--- src/rtl/imem_fetch.sv ---
// ---------------------------------------------------------------------------
// imem_fetch
//
// Instruction-fetch initiator for a synchronous-read instruction memory.
// Keeps the fetch PC, issues one aligned word read per cycle, absorbs the
// one-cycle imem read latency in a 2-entry buffer and presents decode with a
// valid/ready instruction stream. Supports redirect (flush + restart) and
// reports fetches from illegal addresses as fault entries, after which fetch
// halts until the next redirect.
//
// Ports:
//   clk              rising-edge clock, shared with imem
//   rst_n            asynchronous active-low reset
//   imem_addr        byte address presented to imem (the pc_req register)
//   imem_write_en    tied 0, fetch never writes
//   imem_write_data  tied 0
//   imem_read_data   imem data, valid the cycle after the address is sampled
//   redirect_valid   one-cycle request to restart fetch at redirect_pc
//   redirect_pc      new fetch address
//   instr_valid      buffer head valid
//   instr_ready      decode accepts the head when instr_valid && instr_ready
//   instr            instruction word at the buffer head
//   instr_pc         byte address of instr
//   instr_fault      head entry came from an illegal address
// ---------------------------------------------------------------------------
module imem_fetch #(
    parameter logic [31:0] RESET_PC  = 32'h0000_0000,
    parameter int          MEM_BYTES = 4096
) (
    input  logic        clk,
    input  logic        rst_n,
    output logic [31:0] imem_addr,
    output logic        imem_write_en,
    output logic [31:0] imem_write_data,
    input  logic [31:0] imem_read_data,
    input  logic        redirect_valid,
    input  logic [31:0] redirect_pc,
    output logic        instr_valid,
    input  logic        instr_ready,
    output logic [31:0] instr,
    output logic [31:0] instr_pc,
    output logic        instr_fault
);

    localparam logic [31:0] LAST_WORD = 32'(MEM_BYTES - 4);

    typedef enum logic {
        RUN  = 1'b0,
        HALT = 1'b1
    } state_t;

    state_t      state_reg;
    logic [31:0] pc_req_reg;
    logic [31:0] req_pc_reg;
    logic        inflight_reg;

    // 2-entry buffer storage and bookkeeping
    logic [31:0] buf_instr_reg [2];
    logic [31:0] buf_pc_reg    [2];
    logic        buf_fault_reg [2];
    logic        head_reg;
    logic        tail_reg;
    logic [1:0]  count_reg;

    logic        pop;
    logic        push;
    logic        resp_fault;
    logic        fault_push;
    logic [2:0]  occupancy;
    logic        credit_ok;
    logic        issue;
    logic [1:0]  wr_en;

    assign pop        = (count_reg != 2'd0) && instr_ready;
    // The fault depends only on the requested address, never on the data.
    assign resp_fault = (req_pc_reg[1:0] != 2'b00) || (req_pc_reg > LAST_WORD);
    // A redirect discards the response that is in flight.
    assign push       = inflight_reg && !redirect_valid;
    assign fault_push = push && resp_fault;

    // Buffered entries plus the outstanding response, minus what leaves this
    // cycle, must leave room for one more response. count+inflight never
    // exceeds 2 and pop implies count>=1, so this cannot underflow.
    assign occupancy  = {1'b0, count_reg} + {2'b00, inflight_reg} - {2'b00, pop};
    assign credit_ok  = occupancy < 3'd2;

    // A fault entry being written kills the request that would issue alongside
    // it, so pc_req stays at the address following the faulting one.
    assign issue = (state_reg == RUN) && !redirect_valid && credit_ok && !fault_push;

    always_ff @(posedge clk or negedge rst_n) begin
        if (!rst_n) begin
            state_reg    <= RUN;
            pc_req_reg   <= RESET_PC;
            req_pc_reg   <= '0;
            inflight_reg <= 1'b0;
            head_reg     <= 1'b0;
            tail_reg     <= 1'b0;
            count_reg    <= 2'd0;
        end else if (redirect_valid) begin
            // Flush everything; a handshake in this cycle simply completes.
            state_reg    <= RUN;
            pc_req_reg   <= redirect_pc;
            inflight_reg <= 1'b0;
            head_reg     <= 1'b0;
            tail_reg     <= 1'b0;
            count_reg    <= 2'd0;
        end else begin
            inflight_reg <= issue;
            if (issue) begin
                req_pc_reg <= pc_req_reg;
                pc_req_reg <= pc_req_reg + 32'd4;
            end
            if (fault_push) begin
                state_reg <= HALT;
            end
            if (push) begin
                tail_reg <= ~tail_reg;
            end
            if (pop) begin
                head_reg <= ~head_reg;
            end
            count_reg <= count_reg + 2'(push) - 2'(pop);
        end
    end

    generate
        for (genvar gi = 0; gi < 2; gi++) begin : g_entry
            assign wr_en[gi] = push && (tail_reg == 1'(gi));

            always_ff @(posedge clk or negedge rst_n) begin
                if (!rst_n) begin
                    buf_instr_reg[gi] <= '0;
                    buf_pc_reg[gi]    <= '0;
                    buf_fault_reg[gi] <= 1'b0;
                end else if (wr_en[gi]) begin
                    buf_instr_reg[gi] <= resp_fault ? 32'hFFFF_FFFF : imem_read_data;
                    buf_pc_reg[gi]    <= req_pc_reg;
                    buf_fault_reg[gi] <= resp_fault;
                end
            end
        end
    endgenerate

    assign imem_addr       = pc_req_reg;
    assign imem_write_en   = 1'b0;
    assign imem_write_data = '0;

    assign instr_valid = (count_reg != 2'd0);
    assign instr       = buf_instr_reg[head_reg];
    assign instr_pc    = buf_pc_reg[head_reg];
    assign instr_fault = buf_fault_reg[head_reg];

endmodule

--- config.mk ---
export PLATFORM = asap7
export DESIGN_NAME = imem_fetch
export DESIGN_NICKNAME = d
export VERILOG_FILES = /design/src/rtl/imem_fetch.sv
export SDC_FILE = /design/constraint.sdc
export NUM_CORES = 1
export LEC_CHECK = 0
export BUFFER_PORTS_ARGS = -buffer_cell BUFx2_ASAP7_75t_R
export CAP_MARGIN = 20
export CELL_PAD_IN_SITES_DETAIL_PLACEMENT = 1
export CELL_PAD_IN_SITES_GLOBAL_PLACEMENT = 1
export CORE_ASPECT_RATIO = 1.4
export CORE_UTILIZATION = 25
export CORNER = TC
export CTS_BUF_LIST = BUFx8_ASAP7_75t_R
export DETAILED_ROUTE_END_ITERATION = 7
export GPL_TIMING_DRIVEN = 0
export PLACE_DENSITY_LB_ADDON = 0.1
export SLEW_MARGIN = 20
export SYNTH_ARGS = -nofsm -noshare
export SYNTH_HDL_FRONTEND = slang
export SYNTH_SLANG_ARGS = --single-unit
--- constraint.sdc ---
# times in ps, capacitances in fF
create_clock -name clk -period 363 [get_ports clk]
set_input_delay 18.15 -clock clk [delete_from_list [all_inputs] [get_ports clk]]
set_output_delay 18.15 -clock clk [all_outputs]
set_load 10 [all_outputs]
==> results.md, run 1 <==
- Sequential-to-total area share from yosys stat: 47.8%
- GRT Residual Overflow: 0
- Vias: 12121
- CP Capture Type: flop
- Yosys top cell by area: DFFASRHQNx1
- Maximum capacitance violations: 0
- Critical setup path kind: reg -> reg
- Synth area leaders: DFFASRHQNx1, OA21x2, NAND2x1
- CP bufs+invs: 2
- Leakage: 0.151 µW
- Initial core utilization: 25.2%
- CTS root buf: BUFx8
- Final ANT Viol Nets: 0
- Worst-path cell chain: OR5x1 -> BUFx3 -> OR4x1 -> BUFx6f -> OR4x1 -> NAND2x1 -> AO221x1
- Die X: 23.3 µm
- Largest net degree at the start of global routing: 71
- Number of global-route vias before repair: 11840
- CTS sink count: 200
- Synth warn: 1
- Htree depth: 4
- Post-route setup slack: 9.33 ps
- Total wire length: 4780 µm
- RSZ-0062 raised after global routing: false
- CP top delay family: simple AND/OR/NAND/NOR gates
- Drt first pass iters: 4
- Crit path largest cell delay: 80 ps
- Crit path max fanout: 10
- Final hold vios: 0
- Share of the synthesized area in the top cell type: 47.8%
- Max Buffers Root-to-Sink: 2
- CTS tree: built
- Worst skew pair latency: 70 ps
- Library cells used by synthesis: 33
- Nets: 1719
- Layout cell share with drive strength beyond 1: 39.1%
- Post-synthesis instance total: 1130
- Critical path arrival: 403 ps
- RePlAce Congestion: 0.534
- Detailed placer's ending HPWL: 3600 µm
- GRT Resource Usage Total: 7.85%
- First-pass GRT wire length: 7080 µm
- Slowest-stage cell, CP: DFFASRHQNx1
- Fin crit period: 354 ps
- Worst setup SP type: flop
- Mapped Area: 159 µm²
- Pre-CTS setup slack: 5.71 ps
- Rel. slew slack: 43.4%
- DRC errors left: 0
- Core Box Area: 630 µm²
- Yosys reg bits: 200
- Port bufs: 164
- Status: complete, no violations
- Ys async rst share: 100%
- Tot Pwr: 2470 µW
- Chip height: 31.8 µm
- CP Data Required Time: 413 ps
- Peak supply drop: 0.00301 V
- HP Class: in -> reg
- Fin crit share: 97.4%
- Power density cells: 12300 nW/µm²
- # fillers: 3621
- Final Setup Violations: 0
- Reg clk slew, reported paths: 24 ps
- Slew Viols, Final: 0
- Post-DR wirelength/cell: 2.53 µm
- Row Count: 110
- Most used cell, CP: OR4x1
- Area Overhead vs Synth: 26.6%
- Worst Max-Slew Pin Slew: 181 ps
- Die area: 740 µm²
- CTS Buf Count: 17
- Setup TNS: 0 ps
- Routed vias/inst: 6.43
- # diodes: 0
- Initial drt markers: 189
- Max Freq: 2830 MHz
- Top_reg_cell synth: DFFASRHQNx1
- Avg Synthesized Cell Area: 0.140 µm²
- Clock Skew: 5.68 ps
- I/O Pins: 199
==> Yosys cell counts, types with 8 or more instances <==
cell         instances
OR3x1               85
OA21x2             172
AO221x1             21
AND2x2              21
NOR2x1              12
AND3x1              75
DFFASRHQNx1        200
AO21x1               8
AOI21x1             67
INVx1              145
AND4x1              22
OR4x1               18
OA211x2              8
BUFx2              118
OR2x2                8
NAND2x1            108
==> tightest hold or removal path, delay by kind of cell <==
family          cells  cell delay [ps]
compound gates      1               16
buf+inv             2               33
simple gates        1               25
==> logic make-up after synthesis <==
group | Yosys count | share of synthesized area, %
compound gates | 298 | 21.6
xor+xnor | 2 | 0.202
buf+inv | 267 | 9.70
flops | 200 | 47.8
other cells | 2 | 0.0552
simple gates | 361 | 20.6
==> report_power, final <==
part	total (µW)	switching, µW	internal, µW
sequential	1030	145	881
clock	453	257	196
combinational	994	625	369
total	2470	1030	1450
==> layout by cell type (no fill, tap or decap), types with 12 or more instances in the layout <==
| cell | n |
|---|---|
| OA21x2 | 172 |
| AO221x1 | 21 |
| AND2x2 | 21 |
| NAND2x1 | 108 |
| TIELOx1 | 33 |
| OR3x1 | 85 |
| NOR2x1 | 12 |
| AND4x1 | 22 |
| TIEHIx1 | 200 |
| AOI21x1 | 67 |
| OR4x1 | 18 |
| INVx1 | 146 |
| DFFASRHQNx1 | 200 |
| BUFx2 | 381 |
| BUFx8 | 20 |
| AND3x1 | 75 |
==> per-layer routing <==
metal / GRT usage, % / wire, µm
M2: 17.1 / 1910
M5: 1.47 / 85
M6: 0 / 0
M4: 1.88 / 239
M3: 17.5 / 2540
M7: 0 / 0
==> final timing paths <==
check / start / endpoint / slack (ps) / depth (start not counted)
max in group asynchronous: rst_n / req_pc_reg[24] / 156 / 6
worst min register to register: buf_pc_reg[61] / buf_pc_reg[61] / 58 / 1
min in group asynchronous: rst_n / buf_instr_reg[24] / 11 / 4
worst max-delay path: imem_addr[3] / imem_addr[21] / 9 / 7
worst max register to register: imem_addr[3] / imem_addr[21] / 9 / 7
worst min-delay path: imem_read_data[25] / buf_instr_reg[57] / 4 / 4
==> cell type report <==
type / instances / area (µm²) / share of cell area, %
buffer: 121 / 9.01 / 4.49
clock buffer: 19 / 3.32 / 1.66
clock inverter: 13 / 1.39 / 0.690
inverter: 146 / 6.40 / 3.19
multi-input combinational: 661 / 67.3 / 33.5
sequential: 200 / 75.8 / 37.8
tap: 220 / 6.42 / 3.19
tie: 233 / 10.2 / 5.07
timing repair buffer: 271 / 21.0 / 10.4
==> what timing repair did <==
action | CTS | global route
setup buffers | 0 | 2
endpoints found under the setup margin | 0 | 21
endpoints found under the hold margin | 210 | 2
resized for setup | 0 | 2
hold buffers | 100 | 2
==> through the flow <==
step                cell area [µm²]  hold slack [ps]  cells  util, %
floorplan                       169            -3.01   1361        -
global route                    201           0.0686   1884     31.9
detailed placement              188             21.8   1748     29.9
global placement                187             41.5   1745     29.7
finish                          201             4.42   1884     31.9
CTS                             200            0.201   1880     31.8
Power figures use the tool's default switching activity.
==> inputs of run 2 (changes only) <==
==> constraint.sdc (replaced) <==
# times in ps, capacitances in fF
create_clock -name clk -period 363 [get_ports clk]
set_input_delay 72.6 -clock clk [delete_from_list [all_inputs] [get_ports clk]]
set_output_delay 72.6 -clock clk [all_outputs]
set_load 10 [all_outputs]
==> results.md, run 2 (synthesis results as in run 1) <==
- Status: complete, no violations (unchanged)
- Combinational power share: 40.8% (was 40.2%)
- Critical path arrival: 403 ps (about the same)
- GRT Residual Overflow: 0 (unchanged)
- RePlAce Congestion: 0.534 (unchanged)
- Most common cell after layout, fill and taps aside: BUFx2 (unchanged)
- Final hold vios: 0 (unchanged)
- Final cell count without fillers: 1783 (was 1884)
- Clock power frac: 18.1% (was 18.3%)
- CTS root buf: BUFx8 (unchanged)
- Worst setup SP type: flop (unchanged)
- Switching share of power: 41.2% (was 41.5%)
- Max Buffers Root-to-Sink: 2 (unchanged)
- Detailed placer's ending HPWL: 3600 µm (unchanged)
- Peak supply drop: 0.00302 V (was 0.00301 V)
- NetSw: 1030 µW (about the same)
- Routed vias/inst: 6.58 (was 6.43)
- Hold Worst Slack: 13.1 ps (was 4.42 ps)
- Layout cell share with drive strength beyond 1: 35.1% (was 39.1%)
- Flop pwr share: 41.1% (was 41.5%)
- Drt first pass iters: 4 (unchanged)
- Post-DR wirelength/cell: 2.65 µm (was 2.53 µm)
- I/O Pins: 199 (unchanged)
- FF-to-FF setup slack: 9 ps (about the same)
- P_int: 1470 µW (was 1450 µW)
- Max Freq: 2830 MHz (about the same)
- Gr busiest metal: M2 (was M3)
- Fin crit share: 97.4% (about the same)
- Nets: 1618 (was 1719)
- Worst Max-Slew Pin Slew: 176 ps (was 181 ps)
- M3 Use GR: 17.0% (was 17.5%)
- Initial core utilization: 25.2% (unchanged)
- Die area: 740 µm² (unchanged)
- M2 Usage GRT: 17.1% (about the same)
- Reg2Reg Launch Point: imem_addr[3] (unchanged)
- Largest net degree at the start of global routing: 71 (unchanged)
- HP Class: in -> async (was in -> reg)
- Core Box Area: 630 µm² (unchanged)
- Highest-count cells in the layout ignoring fill and taps: BUFx2, DFFASRHQNx1, TIEHIx1 (unchanged)
- Row Count: 110 (unchanged)
- Final Setup Violations: 0 (unchanged)
- Maximum capacitance violations: 0 (unchanged)
- CTS tree: built (unchanged)
- Crit path max fanout: 10 (unchanged)
- Vias: 11733 (was 12121)
- Clock Skew: 6.00 ps (was 5.68 ps)
- CTS sink count: 200 (unchanged)
- Leakage: 0.148 µW (was 0.151 µW)
- Chip height: 31.8 µm (unchanged)
- Total wire length: 4730 µm (was 4780 µm)
- DRC errors left: 0 (unchanged)
- Fin crit period: 354 ps (about the same)
- Rel. slew slack: 45.0% (was 43.4%)
- Area Overhead vs Synth: 23.0% (was 26.6%)
- Worst skew pair latency: 69 ps (was 70 ps)
- First-pass GRT wire length: 6950 µm (was 7080 µm)
- Die X: 23.3 µm (unchanged)
- Number of global-route vias before repair: 11307 (was 11840)
- Reg clk slew, reported paths: 23 ps (was 24 ps)
- Critical setup path kind: reg -> reg (unchanged)
- Final ANT Viol Nets: 0 (unchanged)
- R2R Path End: imem_addr[21] (unchanged)
- CTS Buf Count: 17 (unchanged)
- Initial drt markers: 182 (was 189)
- Power density cells: 12800 nW/µm² (was 12300 nW/µm²)
- Cells on worst reg2reg path: 7 (unchanged)
- Htree depth: 4 (unchanged)
- Port bufs: 164 (unchanged)
- CP Capture Type: flop (unchanged)
- GRT Resource Usage Total: 7.77% (was 7.85%)
- # diodes: 0 (unchanged)
- RSZ-0062 raised after global routing: true (was false)
- M4 GRT Util: 2.01% (was 1.88%)
- Cell count after placement: 1748 (unchanged)
- Slew Viols, Final: 0 (unchanged)
- CP Data Required Time: 413 ps (about the same)
run 2: cell count changes in the layout (fill, tap and decap cells not counted):
| cell | delta |
|---|---|
| BUFx2 | -152 |
| BUFx6f | +9 |
| BUFx4f | +12 |
| BUFx3 | +30 |
run 2: power groups by stage:
stage / registers, µW / clock network, µW / logic, µW
finish: 1030 / 453 / 1020
global route: 1040 / 486 / 1060
CTS: 1030 / 464 / 1000
detailed placement: 1050 / 0 / 983
global placement: 1050 / 0 / 974
floorplan: 1020 / 0 / 790
run 2: worst max path at each step:
stage                         startpoint       endpoint  depth (start not counted)
after CTS                       head_reg   instr_pc[11]                          5
after global placement             rst_n  imem_addr[25]                          1
after global routing            head_reg   instr_pc[22]                          6
final                       imem_addr[3]  imem_addr[21]                          7
after floorplan             imem_addr[4]  imem_addr[16]                          7
after detailed placement  redirect_valid   imem_addr[6]                          7
run 2: worst max-delay path, cell delays in order, from the launching register on:
cell and delay, ps:
DFFASRHQNx1 79, OR5x1 49, BUFx3 27, OR4x1 55
BUFx6f 32, OR4x1 45, NAND2x1 14, AO221x1 29
run 2: per-layer routing:
metal | vias to the layer above | wire, µm
M4 | 81 | 271
M3 | 456 | 2490
M2 | 6815 | 1880
M7 | - | 0
M5 | 0 | 94
M1 | 4381 | -
M6 | 0 | 0
run 2: cell type report:
class                   instances  area [µm²]
tie cells                     233        10.2
inverters                     146        6.40
repair buffers                170        14.9
clock inverters                13        1.39
well taps                     220        6.42
clock buffers                  19        3.32
plain buffers                 121        9.37
multi-input cells             661        67.3
fillers                      3533         435
flip-flops and latches        200        75.8
run 2: per-stage QoR:
stage / area (µm²) / util, % / power [µW] / setup TNS (ps) / worst slack (ps)
global placement: 187 / 29.7 / 2030 / -20384 / -124
finish: 195 / 31.0 / 2500 / 0 / 9.38
global route: 195 / 31.0 / 2590 / -13.0 / -2.72
CTS: 194 / 30.8 / 2500 / 0 / 1.56
floorplan: 169 / - / 1810 / 0 / 41.9
detailed placement: 188 / 29.9 / 2030 / -437 / -16.3
run 2: timing repair:
action,4_1_cts,5_1_grt
setup endpoints to repair,65,53
resized for setup,43,40
hold buffers,1,0
setup buffers,0,2
hold endpoints to repair,20,0
==> inputs of run 3 (changes only) <==
Settings changed: CELL_PAD_IN_SITES_DETAIL_PLACEMENT 1 to default, CELL_PAD_IN_SITES_GLOBAL_PLACEMENT 1 to default, PLACE_DENSITY_LB_ADDON 0.1 to default.
==> results.md, run 3 (synthesis results as in run 1) <==
- # diodes: 0 (unchanged)
- Power density cells: 12700 nW/µm² (was 12800 nW/µm²)
- Reg2Reg Launch Point: imem_addr[4] (was imem_addr[3])
- Post-route setup slack: 7.79 ps (was 9.38 ps)
- Highest-count cells in the layout ignoring fill and taps: BUFx2, DFFASRHQNx1, TIEHIx1 (unchanged)
- CTS tree: built (unchanged)
- Post-Layout Inst Area: 194 µm² (was 195 µm²)
- Leakage: 0.148 µW (about the same)
- CP Capture Type: flop (unchanged)
- Worst Max-Slew Pin Slew: 141 ps (was 176 ps)
- Rel. slew slack: 55.8% (was 45.0%)
- Status: complete, no violations (unchanged)
- Reg clk slew, reported paths: 20 ps (was 23 ps)
- Largest net degree at the start of global routing: 77 (was 71)
- Die X: 23.3 µm (unchanged)
- Fin crit share: 97.9% (was 97.4%)
- Routed M4 length: 442 µm (was 271 µm)
- Vias: 11933 (was 11733)
- Core Box Area: 630 µm² (unchanged)
- First-pass GRT wire length: 6320 µm (was 6950 µm)
- Most used cell, CP: OR4x1 (unchanged)
- Max Buffers Root-to-Sink: 2 (unchanged)
- Slowest-stage cell, CP: DFFASRHQNx1 (unchanged)
- Port bufs: 164 (unchanged)
- CP startpoint: imem_addr[4] (was imem_addr[3])
- Crit path largest cell delay: 81 ps (was 79 ps)
- Post-DR wirelength/cell: 2.38 µm (was 2.65 µm)
- Initial core utilization: 25.2% (unchanged)
- Worst-path cell chain: OR5x1 -> BUFx3 -> OR4x1 -> BUFx6f -> OR4x1 -> NAND2x1 -> AO221x1 (unchanged)
- Area Overhead vs Synth: 22.6% (was 23.0%)
- Die area: 740 µm² (unchanged)
- M2 Routed Length: 1560 µm (was 1880 µm)
- DRC errors left: 0 (unchanged)
- Final ANT Viol Nets: 0 (unchanged)
- Peak supply drop: 0.00368 V (was 0.00302 V)
- CP Data Required Time: 413 ps (about the same)
- Critical path arrival: 406 ps (was 403 ps)
- I/O Pins: 199 (unchanged)
- Worst setup SP type: flop (unchanged)
- Critical setup path kind: reg -> reg (unchanged)
- Most common cell after layout, fill and taps aside: BUFx2 (unchanged)
- GRT Residual Overflow: 0 (unchanged)
- Chip height: 31.8 µm (unchanged)
- CTS sink count: 200 (unchanged)
- Maximum capacitance violations: 0 (unchanged)
- CTS Buf Count: 17 (unchanged)
- Total wire length: 4230 µm (was 4730 µm)
- Number of global-route vias before repair: 10835 (was 11307)
- Nets: 1614 (was 1618)
- Placed inst area: 188 µm² (about the same)
- RePlAce Congestion: 0.526 (was 0.534)
- Detailed placer's ending HPWL: 3240 µm (was 3600 µm)
- Fin crit period: 355 ps (was 354 ps)
- Clock Skew: 5.86 ps (was 6.00 ps)
- Slew Viols, Final: 0 (unchanged)
- CTS root buf: BUFx8 (unchanged)
- Drt first pass iters: 4 (unchanged)
- Initial drt markers: 322 (was 182)
- Final Setup Violations: 0 (unchanged)
- Tot Pwr: 2480 µW (was 2500 µW)
- Hold Worst Slack: 9.56 ps (was 13.1 ps)
- Row Count: 110 (unchanged)
- Routed vias/inst: 6.71 (was 6.58)
- Layout cell share with drive strength beyond 1: 34.9% (was 35.1%)
- Crit path max fanout: 10 (unchanged)
- Worst skew pair latency: 70 ps (was 69 ps)
- Final hold vios: 0 (unchanged)
- HP Class: in -> async (unchanged)
- Setup bufs post-CTS: 0 (unchanged)
- Pre-CTS setup slack: 4.45 ps (was -16.3 ps)
- Max Freq: 2820 MHz (was 2830 MHz)
- GRT Resource Usage Total: 6.96% (was 7.77%)
- Htree depth: 4 (unchanged)
- M3 routed WL: 2110 µm (was 2490 µm)
- Setup TNS: 0 ps (unchanged)
==> run 3: cell types whose count changed in the layout (fill, tap and decap cells not counted), moves of 2 or more <==
cell     before  now
BUFx3        35   30
BUFx4f       12    9
BUFx12f       0    2
BUFx2       229  231
BUFx8        20   18
==> run 3: metal layers <==
metal	part of all wire (%)	GRT usage [%]
M7	0	0
M6	0	0
M5	2.7	1.71
M4	10	2.76
M3	50	14.3
M2	37	15.2
==> run 3: timing repair <==
item                                    CTS  global route
resized for setup                        42            42
hold buffers                              0             0
endpoints found under the setup margin   65            60
==> run 3: worst max-delay path, delay by kind of cell (launching register included) <==
family                 cells  cell delay, ps
buffers and inverters      2              59
AOI/OAI and AO/OA          1              30
and+or+nand+nor            4             164
DFF                        1              81
==> run 3: worst paths after layout <==
path / end / slack (ps) / cells past startpoint
max: imem_addr[21] / 8 / 7
min: imem_addr[4] / 10 / 1
min reg2reg: buf_pc_reg[51] / 58 / 1
max reg2reg: imem_addr[21] / 8 / 7
min in group clk: imem_addr[26] / 20 / 3
max in group asynchronous: buf_instr_reg[35] / 200 / 3
==> run 3: cell type report <==
type	count	area, µm²
Timing Repair Buffer	166	14.2
Clock buffer	17	2.97
Sequential cell	200	75.8
Clock inverter	14	1.46
Tap cell	220	6.42
Tie cell	233	10.2
Fill cell	2901	436
Multi-Input combinational cell	661	67.3
Buffer	121	9.64
Inverter	146	6.40
==> run 3: power by group <==
group | internal (µW) | total (µW) | switching, µW
Sequential | 882 | 1030 | 146
Clock | 178 | 428 | 249
Combinational | 392 | 1020 | 628
Total | 1450 | 2480 | 1020
==> run 3: stage by stage <==
step                      utilization, %  instances
final                               30.8       1778
after detailed placement            29.8       1747
after global placement              29.7       1745
after floorplan                        -       1361
after CTS                           30.7       1778
after global routing                30.8       1778
